### config.mk
export PLATFORM = ihp-sg13g2
export DESIGN_NAME = block_fetch_engine
export DESIGN_NICKNAME = d
export VERILOG_FILES = /design/src/rtl/jpeg_soc_pkg.sv /design/src/rtl/block_fetch_engine.sv
export SDC_FILE = /design/constraint.sdc
export NUM_CORES = 1
export LEC_CHECK = 0
export ABC_CLOCK_PERIOD_IN_PS = 1600
export BUFFER_PORTS_ARGS = -buffer_cell sg13g2_buf_2
export CAP_MARGIN = 20
export CORE_UTILIZATION = 50
export DETAILED_ROUTE_END_ITERATION = 12
export PLACE_DENSITY = 0.76
export SYNTH_ARGS = -nofsm -noshare
export SYNTH_HDL_FRONTEND = slang
export SYNTH_SLANG_ARGS = --single-unit
### constraint.sdc
create_clock -name clk -period 1.6 [get_ports clk]
set_input_delay 0.32 -clock clk [delete_from_list [all_inputs] [get_ports clk]]
set_output_delay 0.32 -clock clk [all_outputs]
set_load 0.1 [all_outputs]
### src/rtl/jpeg_soc_pkg.sv
// Shared constants and types for the JPEG SoC shared-RAM masters.
//   Memory map of the shared window and the command/status words,
//   status bit positions, and the block fetch engine state encoding.
package jpeg_soc_pkg;

  localparam int unsigned WIDTH       = 32;
  localparam int unsigned MEM_BASE    = 206800;
  localparam int unsigned MEM_WORDS   = 1200;
  localparam int unsigned CTRL_ADDR   = 411698;
  localparam int unsigned STAT_ADDR   = 411699;
  localparam int unsigned BLOCK_WORDS = 64;

  // Largest legal block offset: the block must end inside the window.
  localparam int unsigned MAX_OFF     = MEM_WORDS - BLOCK_WORDS;

  localparam int unsigned OFF_W       = 11;
  localparam int unsigned IDX_W       = 7;

  localparam int unsigned CMD_START   = 31;
  localparam int unsigned ST_DONE     = 31;
  localparam int unsigned ST_ERR      = 30;

  typedef enum logic [2:0] {
    IDLE,
    CLR,
    CLR_CHK,
    FETCH,
    DRAIN,
    STAT_WR,
    STAT_CHK
  } fetch_state_t;

  // Status word posted for the CPU: done flag, error flag, words sent.
  function automatic logic [WIDTH-1:0] status_word(input logic e,
                                                   input logic [IDX_W-1:0] n);
    logic [WIDTH-1:0] s;
    s            = '0;
    s[ST_DONE]   = 1'b1;
    s[ST_ERR]    = e;
    s[IDX_W-1:0] = n;
    return s;
  endfunction

endpackage

### src/rtl/block_fetch_engine.sv
// Block fetch engine: port-2 master of the shared dual-port RAM.
//   Polls the command word, clears it (with read-back retry), streams a
//   64-word block from the shared window over valid/ready, then posts a
//   status word (also with read-back retry).
// Ports:
//   clk, nrst            clock, asynchronous active-low reset
//   mem_addr/wdata/enw   registered RAM port-2 request
//   mem_rdata            RAM read data, combinational from mem_addr
//   px_data/px_valid     block word stream to the DCT stage
//   px_ready             DCT stage accepts the current word
//   busy                 high whenever not IDLE
//   err                  sticky bad-offset flag
module block_fetch_engine
  import jpeg_soc_pkg::*;
(
  input  logic             clk,
  input  logic             nrst,
  output logic [WIDTH-1:0] mem_addr,
  output logic [WIDTH-1:0] mem_wdata,
  output logic             mem_enw,
  input  logic [WIDTH-1:0] mem_rdata,
  output logic [WIDTH-1:0] px_data,
  output logic             px_valid,
  input  logic             px_ready,
  output logic             busy,
  output logic             err
);

  fetch_state_t     r_state;
  logic [OFF_W-1:0] r_off;
  logic [IDX_W-1:0] r_idx;

  logic [OFF_W-1:0] w_cmd_off;
  logic             w_cmd_ok;
  logic             w_load;
  logic             w_last;

  assign w_cmd_off = mem_rdata[OFF_W-1:0];
  assign w_cmd_ok  = (w_cmd_off <= OFF_W'(MAX_OFF));
  // Output register is free when empty or being drained this cycle.
  assign w_load    = !px_valid || px_ready;
  assign w_last    = (r_idx == IDX_W'(BLOCK_WORDS - 1));

  // FSM, address counter and output register.
  always_ff @(posedge clk or negedge nrst) begin
    if (!nrst) begin
      r_state   <= IDLE;
      r_off     <= '0;
      r_idx     <= '0;
      mem_addr  <= WIDTH'(CTRL_ADDR);
      mem_wdata <= '0;
      mem_enw   <= 1'b0;
      px_data   <= '0;
      px_valid  <= 1'b0;
      busy      <= 1'b0;
      err       <= 1'b0;
    end else begin
      case (r_state)
        IDLE: begin
          mem_addr <= WIDTH'(CTRL_ADDR);
          mem_enw  <= 1'b0;
          if (mem_rdata[CMD_START]) begin
            // Every command, good or bad, is cleared first.
            r_idx     <= '0;
            busy      <= 1'b1;
            mem_enw   <= 1'b1;
            mem_wdata <= '0;
            r_state   <= CLR;
            if (w_cmd_ok) begin
              r_off <= w_cmd_off;
              err   <= 1'b0;
            end else begin
              err   <= 1'b1;
            end
          end
        end
        CLR: begin
          mem_enw <= 1'b0;
          r_state <= CLR_CHK;
        end
        CLR_CHK: begin
          if (mem_rdata == '0) begin
            if (err) begin
              r_state   <= STAT_WR;
              mem_addr  <= WIDTH'(STAT_ADDR);
              mem_wdata <= status_word(err, r_idx);
              mem_enw   <= 1'b1;
            end else begin
              r_state   <= FETCH;
              mem_addr  <= WIDTH'(MEM_BASE) + WIDTH'(r_off);
            end
          end else begin
            // Clear lost to a port-1 collision; write it again.
            r_state <= CLR;
            mem_enw <= 1'b1;
          end
        end
        FETCH: begin
          if (w_load) begin
            px_data  <= mem_rdata;
            px_valid <= 1'b1;
            r_idx    <= r_idx + 1'b1;
            // Address holds on the last word so nothing past the block is issued.
            if (w_last) r_state  <= DRAIN;
            else        mem_addr <= mem_addr + WIDTH'(1);
          end
        end
        DRAIN: begin
          if (px_ready) begin
            px_valid  <= 1'b0;
            r_state   <= STAT_WR;
            mem_addr  <= WIDTH'(STAT_ADDR);
            mem_wdata <= status_word(err, r_idx);
            mem_enw   <= 1'b1;
          end
        end
        STAT_WR: begin
          mem_enw <= 1'b0;
          r_state <= STAT_CHK;
        end
        STAT_CHK: begin
          if (mem_rdata == mem_wdata) begin
            r_state  <= IDLE;
            busy     <= 1'b0;
            mem_addr <= WIDTH'(CTRL_ADDR);
          end else begin
            r_state <= STAT_WR;
            mem_enw <= 1'b1;
          end
        end
        default: begin
          r_state  <= IDLE;
          busy     <= 1'b0;
          mem_enw  <= 1'b0;
          mem_addr <= WIDTH'(CTRL_ADDR);
        end
      endcase
    end
  end

endmodule

; Word-level counts from Yosys, hierarchy flattened
; Index checks and enable logic that the tools add are counted.
[word_totals]
register_bits = 121
in_bits = 35
output_inout_bits = 100
elab_cells = 90
[op_classes]
addsub = 3
magnitude_cmp = 1
n_eq_ne = 18
muxes = 36
bitwise_logic = 3
n_reduce_logical = 19
[op_table]
columns = operator, count
row1 = $mux 32, 9
row2 = $pmux 32 s5, 1
row3 = $pmux 32 s3, 1
row4 = $add 32x1->32 const B, 1
row5 = $eq 32x32->1, 1
row6 = $logic_not 32->1, 1
row7 = $mux 3, 7
row8 = $pmux 3 s7, 1
row9 = $add 18x11->19 const A, 1
row10 = $mux 19, 1
row11 = $ne 2x2->1 const B, 9
row12 = $mux 7, 2
row13 = $pmux 7 s2, 1
row14 = $reduce_and 3->1, 4
row15 = $le 11x11->1 const B, 1
row16 = $mux 1, 10
row17 = $eq 3x3->1 const B, 3
row18 = $reduce_and 4->1, 2
row19 = $add 7x1->7 const B, 1
row20 = $eq 7x6->1 const B, 1
row21 = $eq 3x2->1 const B, 2
row22 = $reduce_and 6->1, 1
row23 = $pmux 1 s5, 1
row24 = $reduce_and 5->1, 1
row25 = 13 further kinds, 17

; Logic depth before layout (Yosys ltp)
; Gate-level depths: netlist of the first run.
[depth]
word_depth = 4
depth_mapped = 11
ltp_nobuf = 7

; Least setup slack after synthesis of the first run
; No wires, ideal clock.
[synth_timing]
kind = register to register
start = register mem_addr[0]
end = register mem_addr[27]
setup_ns = 0.121
t_arrival_ns = 1.745
setup_slack_ns = -0.266
stages_incl_launch_ff = 10
path_buffers = 2
synth_period_minus_slack_ns = 1.866
cell_sequence = dfrbpq_1 nand3b_1 nor4_2 buf_4 nand4_1 buf_4 nor3_2 nand3_1 a21o_1 a21o_1
[synth_via]
elab_chain_cells = 4
[synth_rtl]
columns = element, line_no
row1 = "start, declared", block_fetch_engine.sv:18  ; output logic [WIDTH-1:0] mem_addr,
row2 = "start signal, assigned", block_fetch_engine.sv:50  ; mem_addr <= WIDTH'(CTRL_ADDR);
row3 = "start signal, assigned", block_fetch_engine.sv:60  ; mem_addr <= WIDTH'(CTRL_ADDR);
row4 = "start signal, assigned", block_fetch_engine.sv:85  ; mem_addr <= WIDTH'(STAT_ADDR);
row5 = $add 32x1->32, block_fetch_engine.sv:105  ; else mem_addr <= mem_addr + WIDTH'(1);
row6 = $mux 32, block_fetch_engine.sv:104  ; if (w_last) r_state <= DRAIN;
row7 = $mux 32, block_fetch_engine.sv:99  ; if (w_load) begin
row8 = $pmux 32 s5, block_fetch_engine.sv:58  ; case (r_state)
; Every way passes these cells. The select of a mux whose other input is x is not followed.
; A chain may end at the register's enable or synchronous reset.

; Final worst setup path of the first run
[layout_timing]
start = register mem_addr[2]
end = register mem_addr[15]
; Same word-level chain as after synthesis.

==> results.ini, run 1 <==
[worst_setup_path]
end_kind=register
critPathLaunch=mem_addr[2]
path_class=reg -> reg
cp.arrival_ns=1.78
cp_slowest_stage_delay_ns=0.28
timing.rr.start=mem_addr[2]
slowest_stage=nor4_2
worstPathRequired_ns=1.78
worstSetupStartpointType=register
path_cells=nand3b_1 -> nor4_2 -> buf_1 -> nand4_1 -> nand2b_2 -> nor3_2 -> o21ai_1 -> mux2_1
cp_max_fo=5

[sta]
finClkSkew_ns=0.00372
fin_tns_setup_ns=0
drv_fanout=1
drv_slew=0
maxClockFrequency_mhz=626
fin_crit_ns=1.60
worst_pin_slew_ns=0.366
rsz0062_at_grt=true
fin_crit_sh=0.999
setup_viol=0
finalHoldViolations=0
relSlewSlack=0.854

[grt]
grt_pass1_wl_um=34900
grt_pass1_vias=5003
grt_max_degree=17
grtUsageTotal=0.101
antenna_found_initial=0
grt-ovfl-total=0

[job]
maxCapViolCount=0

[clock_network]
clkSlewWorstSetupHoldPaths_ns=0.03
clockBufferDepth=2
h-tree-depth=4
cts.sinks=98
cts_root_buf=buf_8
tritoncts=built
cts_buffers=17
clkLatencyLatePin_ns=0.30
hold_buffers=0

[place]
place_hpwl_um=17800
dp_cells=769
port_buffers=111
place_area_um2=11400
gp_congestion=0.533

[routing]
drc=0
wirelength_um=22800
drtIter0Drc=307
wl_metal2_um=12100
avgRoutedWirePerCell_um=28.1
first_pass_iters=4
ant_nets=0
vias=5074
via_per_inst=6.26
dr.max_layer_used=Metal4
wl_metal4_um=1220
dr_wl_metal3_um=9470

[synth]
synthSimpleGateAreaFrac=0.189
ys_seq_area_frac=0.496
yosys_warnings=1
netlist.area_leader.share=0.496
synth_comb_area_leader=simple AND/OR/NAND/NOR gates
ys_seq_elements=98
syn-instance-count=564
synth_area_um2=9670
synth.distinct_cells=35
yosys-mux-area-fraction=0.107
synthXorXnorAreaFrac=0.0210
synth_area_leader_cell=dfrbpq_1
synth.area.top_cells=dfrbpq_1, mux2_1, o21ai_1
synth_compound_area_frac=0.118
synth.avg_cell_area_um2=17.1
ys.flop_type=dfrbpq_1

[floorplanning]
design.die.area_um2=30300
initial_core_util=0.512
die_x_um=174
tap_cells=0
fp.dieH_um=174
core_um2=18900
ios=135
rows=36

[layout]
multi_input_area_um2=4260
n_antenna_cell=0
fin_cells=811
drive_above_1_share=0.233
syn_to_final_growth_pct=27.8
nets=833
stdcell_area_um2=12400
utilization=0.655
fillers=913
seq_area_um2=4830

[pwr]
leakage_nw=496
p_per_area_nw_per_um2=1110
ir_drop_mv=15.8

[run_status]
status=finished, violations left
violations=max-fanout violations

[hold_path]
hp-start=mem_rdata[13]
min_path_type=in -> reg

-- kinds of logic (layout without fill, tap and decap cells) --
group / count (synthesis) / after routing
and+or+nand+nor: 195 / 195
AOI/OAI and AO/OA: 117 / 117
muxes: 57 / 57
other: 1 / 23
buffers and inverters: 82 / 307
DFF: 98 / 98
xor gates and xnor gates: 14 / 14
-- area by class of cell --
| cell class | instances | share of cell area |
|---|---|---|
| Sequential cell | 98 | 0.390 |
| Tie cell | 23 | 0.0135 |
| Inverter | 30 | 0.0132 |
| Clock inverter | 14 | 0.00616 |
| Multi-Input combinational cell | 383 | 0.344 |
| Clock buffer | 18 | 0.0612 |
| Timing Repair Buffer | 245 | 0.171 |
-- worst paths after layout --
path / cells past startpoint / slack (ns) / endpoint
max in group asynchronous: 3 / 0.86 / mem_addr[2]
hold / removal: 2 / 0.23 / px_data[13]
setup reg to reg: 8 / 0.002 / mem_addr[15]
setup / recovery: 8 / 0.002 / mem_addr[15]
min in group asynchronous: 1 / 0.25 / mem_addr[31]
hold reg to reg: 2 / 0.30 / mem_addr[13]
-- state kept, by name, summed over array words and instances, names as in the netlist --
signal	count
mem_enw	1
px_data	32
r_idx	7
r_state	3
mem_wdata	9
px_valid	1
busy	1
mem_addr	32
err	1
r_off	11
-- metal layers --
| metal | vias to the layer above | track usage |
|---|---|---|
| Metal3 | 223 | 0.146 |
| Metal1 | 2501 | - |
| Metal5 | - | 0 |
| Metal2 | 2350 | 0.271 |
| Metal4 | 0 | 0.00134 |
-- placed cells by master, fill, tap and decap left out, types with 3 or more instances in the layout --
cell | synthesis | final
mux2_1 | 57 | 57
or3_1 | 4 | 4
buf_4 | 7 | 4
dfrbpq_2 | 0 | 15
buf_16 | 0 | 16
or2_1 | 5 | 5
or3_2 | 3 | 3
nor3_1 | 15 | 14
a21oi_1 | 38 | 36
dfrbpq_1 | 98 | 83
nand2b_1 | 7 | 6
nor3_2 | 5 | 6
nor2_1 | 27 | 27
nand3_1 | 22 | 22
and3_1 | 3 | 3
a22oi_1 | 17 | 17
inv_1 | 30 | 44
xnor2_1 | 13 | 13
nor2b_1 | 6 | 6
nand2_1 | 43 | 42
nand4_1 | 8 | 8
tielo | 1 | 23
nor4_1 | 15 | 13
nor4_2 | 2 | 4
and2_1 | 19 | 19
nand3b_1 | 4 | 4
buf_8 | 3 | 6
buf_2 | 10 | 126
nor2_2 | 3 | 3
o21ai_1 | 49 | 49
buf_1 | 32 | 111
a21o_1 | 12 | 12
-- repair_timing --
item	4_1_cts	5_1_grt
gates resized for setup	1	12
pin swaps	0	12
setup buffers	0	10
setup endpoints to repair	1	24
-- cells in the mapped netlist, types with 4 or more instances --
library cell / instances
nor3_2: 5
or2_1: 5
nand2_1: 43
xnor2_1: 13
a21o_1: 12
mux2_1: 57
nand2b_1: 7
buf_4: 7
nor3_1: 15
nand3_1: 22
dfrbpq_1: 98
inv_1: 30
o21ai_1: 49
nand3b_1: 4
buf_1: 32
nor2b_1: 6
nor2_1: 27
buf_2: 10
nor4_1: 15
a22oi_1: 17
or3_1: 4
a21oi_1: 38
and2_1: 19
nand4_1: 8
-- worst max-delay path, delay by kind of cell, from the launching register on --
kind / cells / cell delay, ns
DFF: 1 / 0.21
buffers and inverters: 1 / 0.14
and+or+nand+nor: 5 / 0.88
muxes: 1 / 0.13
AOI/OAI and AO/OA: 1 / 0.11
-- power breakdown --
group | switching (mW) | internal (mW) | total (mW)
logic | 4.35 | 1.97 | 6.31
clock network | 0.770 | 1.53 | 2.30
registers | 0.436 | 4.62 | 5.05
-- through the flow --
| step | total power [mW] | setup slack, ns | hold slack (ns) |
|---|---|---|---|
| after floorplan | 9.80 | -0.00897 | 0.271 |
| after global placement | 11.1 | -0.192 | 0.285 |
| after detailed placement | 11.3 | -0.267 | 0.289 |
| after CTS | 13.6 | 0.00682 | 0.202 |
| after global routing | 14.2 | -0.0798 | 0.215 |
| final | 13.7 | 0.00162 | 0.234 |
Note: power is estimated with default switching activity, not from simulation.
==> inputs of run 2 (changes only) <==
--- a/config.mk
+++ b/config.mk
@@ -5,12 +5,13 @@
 export SDC_FILE = /design/constraint.sdc
 export NUM_CORES = 1
 export LEC_CHECK = 0
-export ABC_CLOCK_PERIOD_IN_PS = 1600
+export ABC_CLOCK_PERIOD_IN_PS = 1460
 export BUFFER_PORTS_ARGS = -buffer_cell sg13g2_buf_2
 export CAP_MARGIN = 20
-export CORE_UTILIZATION = 50
+export CORE_UTILIZATION = 51
+export CTS_BUF_LIST = sg13g2_buf_2 sg13g2_buf_4 sg13g2_buf_8
 export DETAILED_ROUTE_END_ITERATION = 12
-export PLACE_DENSITY = 0.76
+export PLACE_DENSITY = 0.77
 export SYNTH_ARGS = -nofsm -noshare
 export SYNTH_HDL_FRONTEND = slang
 export SYNTH_SLANG_ARGS = --single-unit
==> constraint.sdc (replaced) <==
create_clock -name clk -period 1.46 [get_ports clk]
set_input_delay 0.292 -clock clk [delete_from_list [all_inputs] [get_ports clk]]
set_output_delay 0.292 -clock clk [all_outputs]
set_load 0.1 [all_outputs]
==> run 2 against run 1 <==
The run ends with max-fanout violations, negative setup slack unresolved. Sequential share of layout area up 0.080 points. Register-to-register slack worse by 0.02 ns. Sequential cell count unchanged. Clock skew up 0.0020 ns. Critical path type unchanged. Highest routed layer is now Metal5.
==> results.ini, run 2 (synthesis gave the netlist of run 1 again) <==
[routing]
wl_metal4_um=1330
via_per_inst=6.08
wirelength_um=22400
wl_metal2_um=11700
first_pass_iters=5
drc=0
drtIter0Drc=345
vias=5093
dr_wl_metal3_um=9320
ant_nets=0
dr.max_layer_used=Metal5
avgRoutedWirePerCell_um=26.8

[sta]
setup_viol=4
drv_slew=0
rsz0062_at_grt=true
worst_pin_slew_ns=0.317
fin_crit_ns=1.48
setup_ws_ns=-0.0202
maxClockFrequency_mhz=676
relSlewSlack=0.874
drv_fanout=1
fin_crit_sh=1.01
finalHoldViolations=0
finClkSkew_ns=0.00572

[hold_path]
whs_path_depth=2
min_path_type=in -> reg
hp-start=mem_rdata[15]
holdPathEnd=px_data[15]

[place]
gp_congestion=0.543
port_buffers=111
place_hpwl_um=17600
place_area_um2=11500

[worst_setup_path]
worstSetupStartpointType=register
cp_max_fo=6
reg2reg_depth=9
reg2reg_slack_ns=-0.02
timing.rr.start=mem_addr[9]
cp.arrival_ns=1.71
path_class=reg -> reg
r2r_end=mem_addr[27]
worstPathRequired_ns=1.69
end_kind=register

[run_status]
status=finished, violations left
violations=max-fanout violations, negative setup slack

[clock_network]
clockBufferDepth=2
cts_root_buf=buf_4
clkSlewWorstSetupHoldPaths_ns=0.04
cts_buffers=17
h-tree-depth=4
clkLatencyLatePin_ns=0.34
hold_buffers=0
tritoncts=built
cts.sinks=98

[grt]
grt_pass1_wl_um=33600
antenna_found_initial=0
grt-ovfl-total=0
grt_pass1_vias=5058
grt_max_degree=17
grtUsageTotal=0.0987

[layout]
utilization=0.663
drive_above_1_share=0.268
mostFrequentLayoutCell=buf_2
fillers=877
stdcell_area_um2=12400
reg_top3=mem_addr x32, px_data x32, r_off x11
n_antenna_cell=0
syn_to_final_growth_pct=28.0
nets=859
final_cell_mix=buf_2, buf_1, dfrbpq_1

[floorplanning]
core_um2=18700
initial_core_util=0.518
fp.dieH_um=173
ios=135
design.die.area_um2=29800
die_x_um=173
rows=36
tap_cells=0

[pwr]
leakage_nw=483
total_power_mw=14.2
p_per_area_nw_per_um2=1150
ir_drop_mv=21.4

[job]
maxCapViolCount=0

run 2: cell types whose count changed in the layout (fill, tap and decap cells not counted), moves of 3 or more:
cell	delta
buf_8	+17
buf_16	-15
buf_1	+12
buf_2	+10
dfrbpq_1	-9
dfrbpq_2	+9
a21oi_1	-3
a21oi_2	+3
nor4_1	-3
nor4_2	+3
run 2: cell type report:
type,count,area (um^2),share of cell area
Clock inverter,14,76.2,0.00615
Multi-Input combinational cell,383,4330,0.350
Timing Repair Buffer,271,2400,0.194
Sequential cell,98,4840,0.391
Tie cell,23,167,0.0135
Inverter,30,163,0.0132
Clock buffer,18,401,0.0324
run 2: worst max-delay path: stages (launching register included):
cell      delay, ns
dfrbpq_2       0.22
nand2_1        0.11
nor4_2         0.20
nand4_1        0.14
buf_2          0.12
nor3_2         0.13
buf_1          0.11
nand3_1        0.10
a21o_1         0.13
a21o_1         0.11
run 2: power by group:
part | internal, mW | switching (mW)
clock network | 0.870 | 0.695
registers | 5.06 | 0.424
logic | 2.31 | 4.87
total | 8.24 | 5.99
run 2: how the worst max path moves through the flow:
stage             startpoint      endpoint  slack (ns)  cells after the start
6_report         mem_addr[9]  mem_addr[27]       -0.02                      9
5_1_grt          mem_addr[9]  mem_addr[27]        -0.1                      9
4_1_cts         mem_addr[12]  mem_addr[29]       0.008                      8
3_5_place_dp   mem_rdata[24]  mem_addr[19]       -0.30                     10
3_3_place_gp   mem_rdata[24]  mem_addr[19]       -0.28                     10
2_1_floorplan    mem_addr[3]  mem_addr[27]       -0.15                      9
run 2: metrics by stage:
stage | TNS, ns | instances | setup WS (ns) | hold slack (ns)
final | -0.0249 | 837 | -0.0202 | 0.152
after global routing | -0.914 | 837 | -0.0979 | 0.117
after CTS | 0 | 805 | 0.00797 | 0.126
after detailed placement | -10.64 | 773 | -0.300 | 0.294
after global placement | -9.47 | 773 | -0.276 | 0.289
after floorplan | -0.406 | 586 | -0.149 | 0.271
run 2: metal layers:
metal	up-vias	track usage
Metal1	2545	-
Metal4	11	0.00629
Metal3	233	0.149
Metal2	2304	0.251
Metal5	-	0
run 2: timing repair:
action | CTS | global route
setup buffers | 0 | 32
gates resized for setup | 1 | 31
cloned | 0 | 0
pin swaps | 1 | 24
setup endpoints to repair | 6 | 40
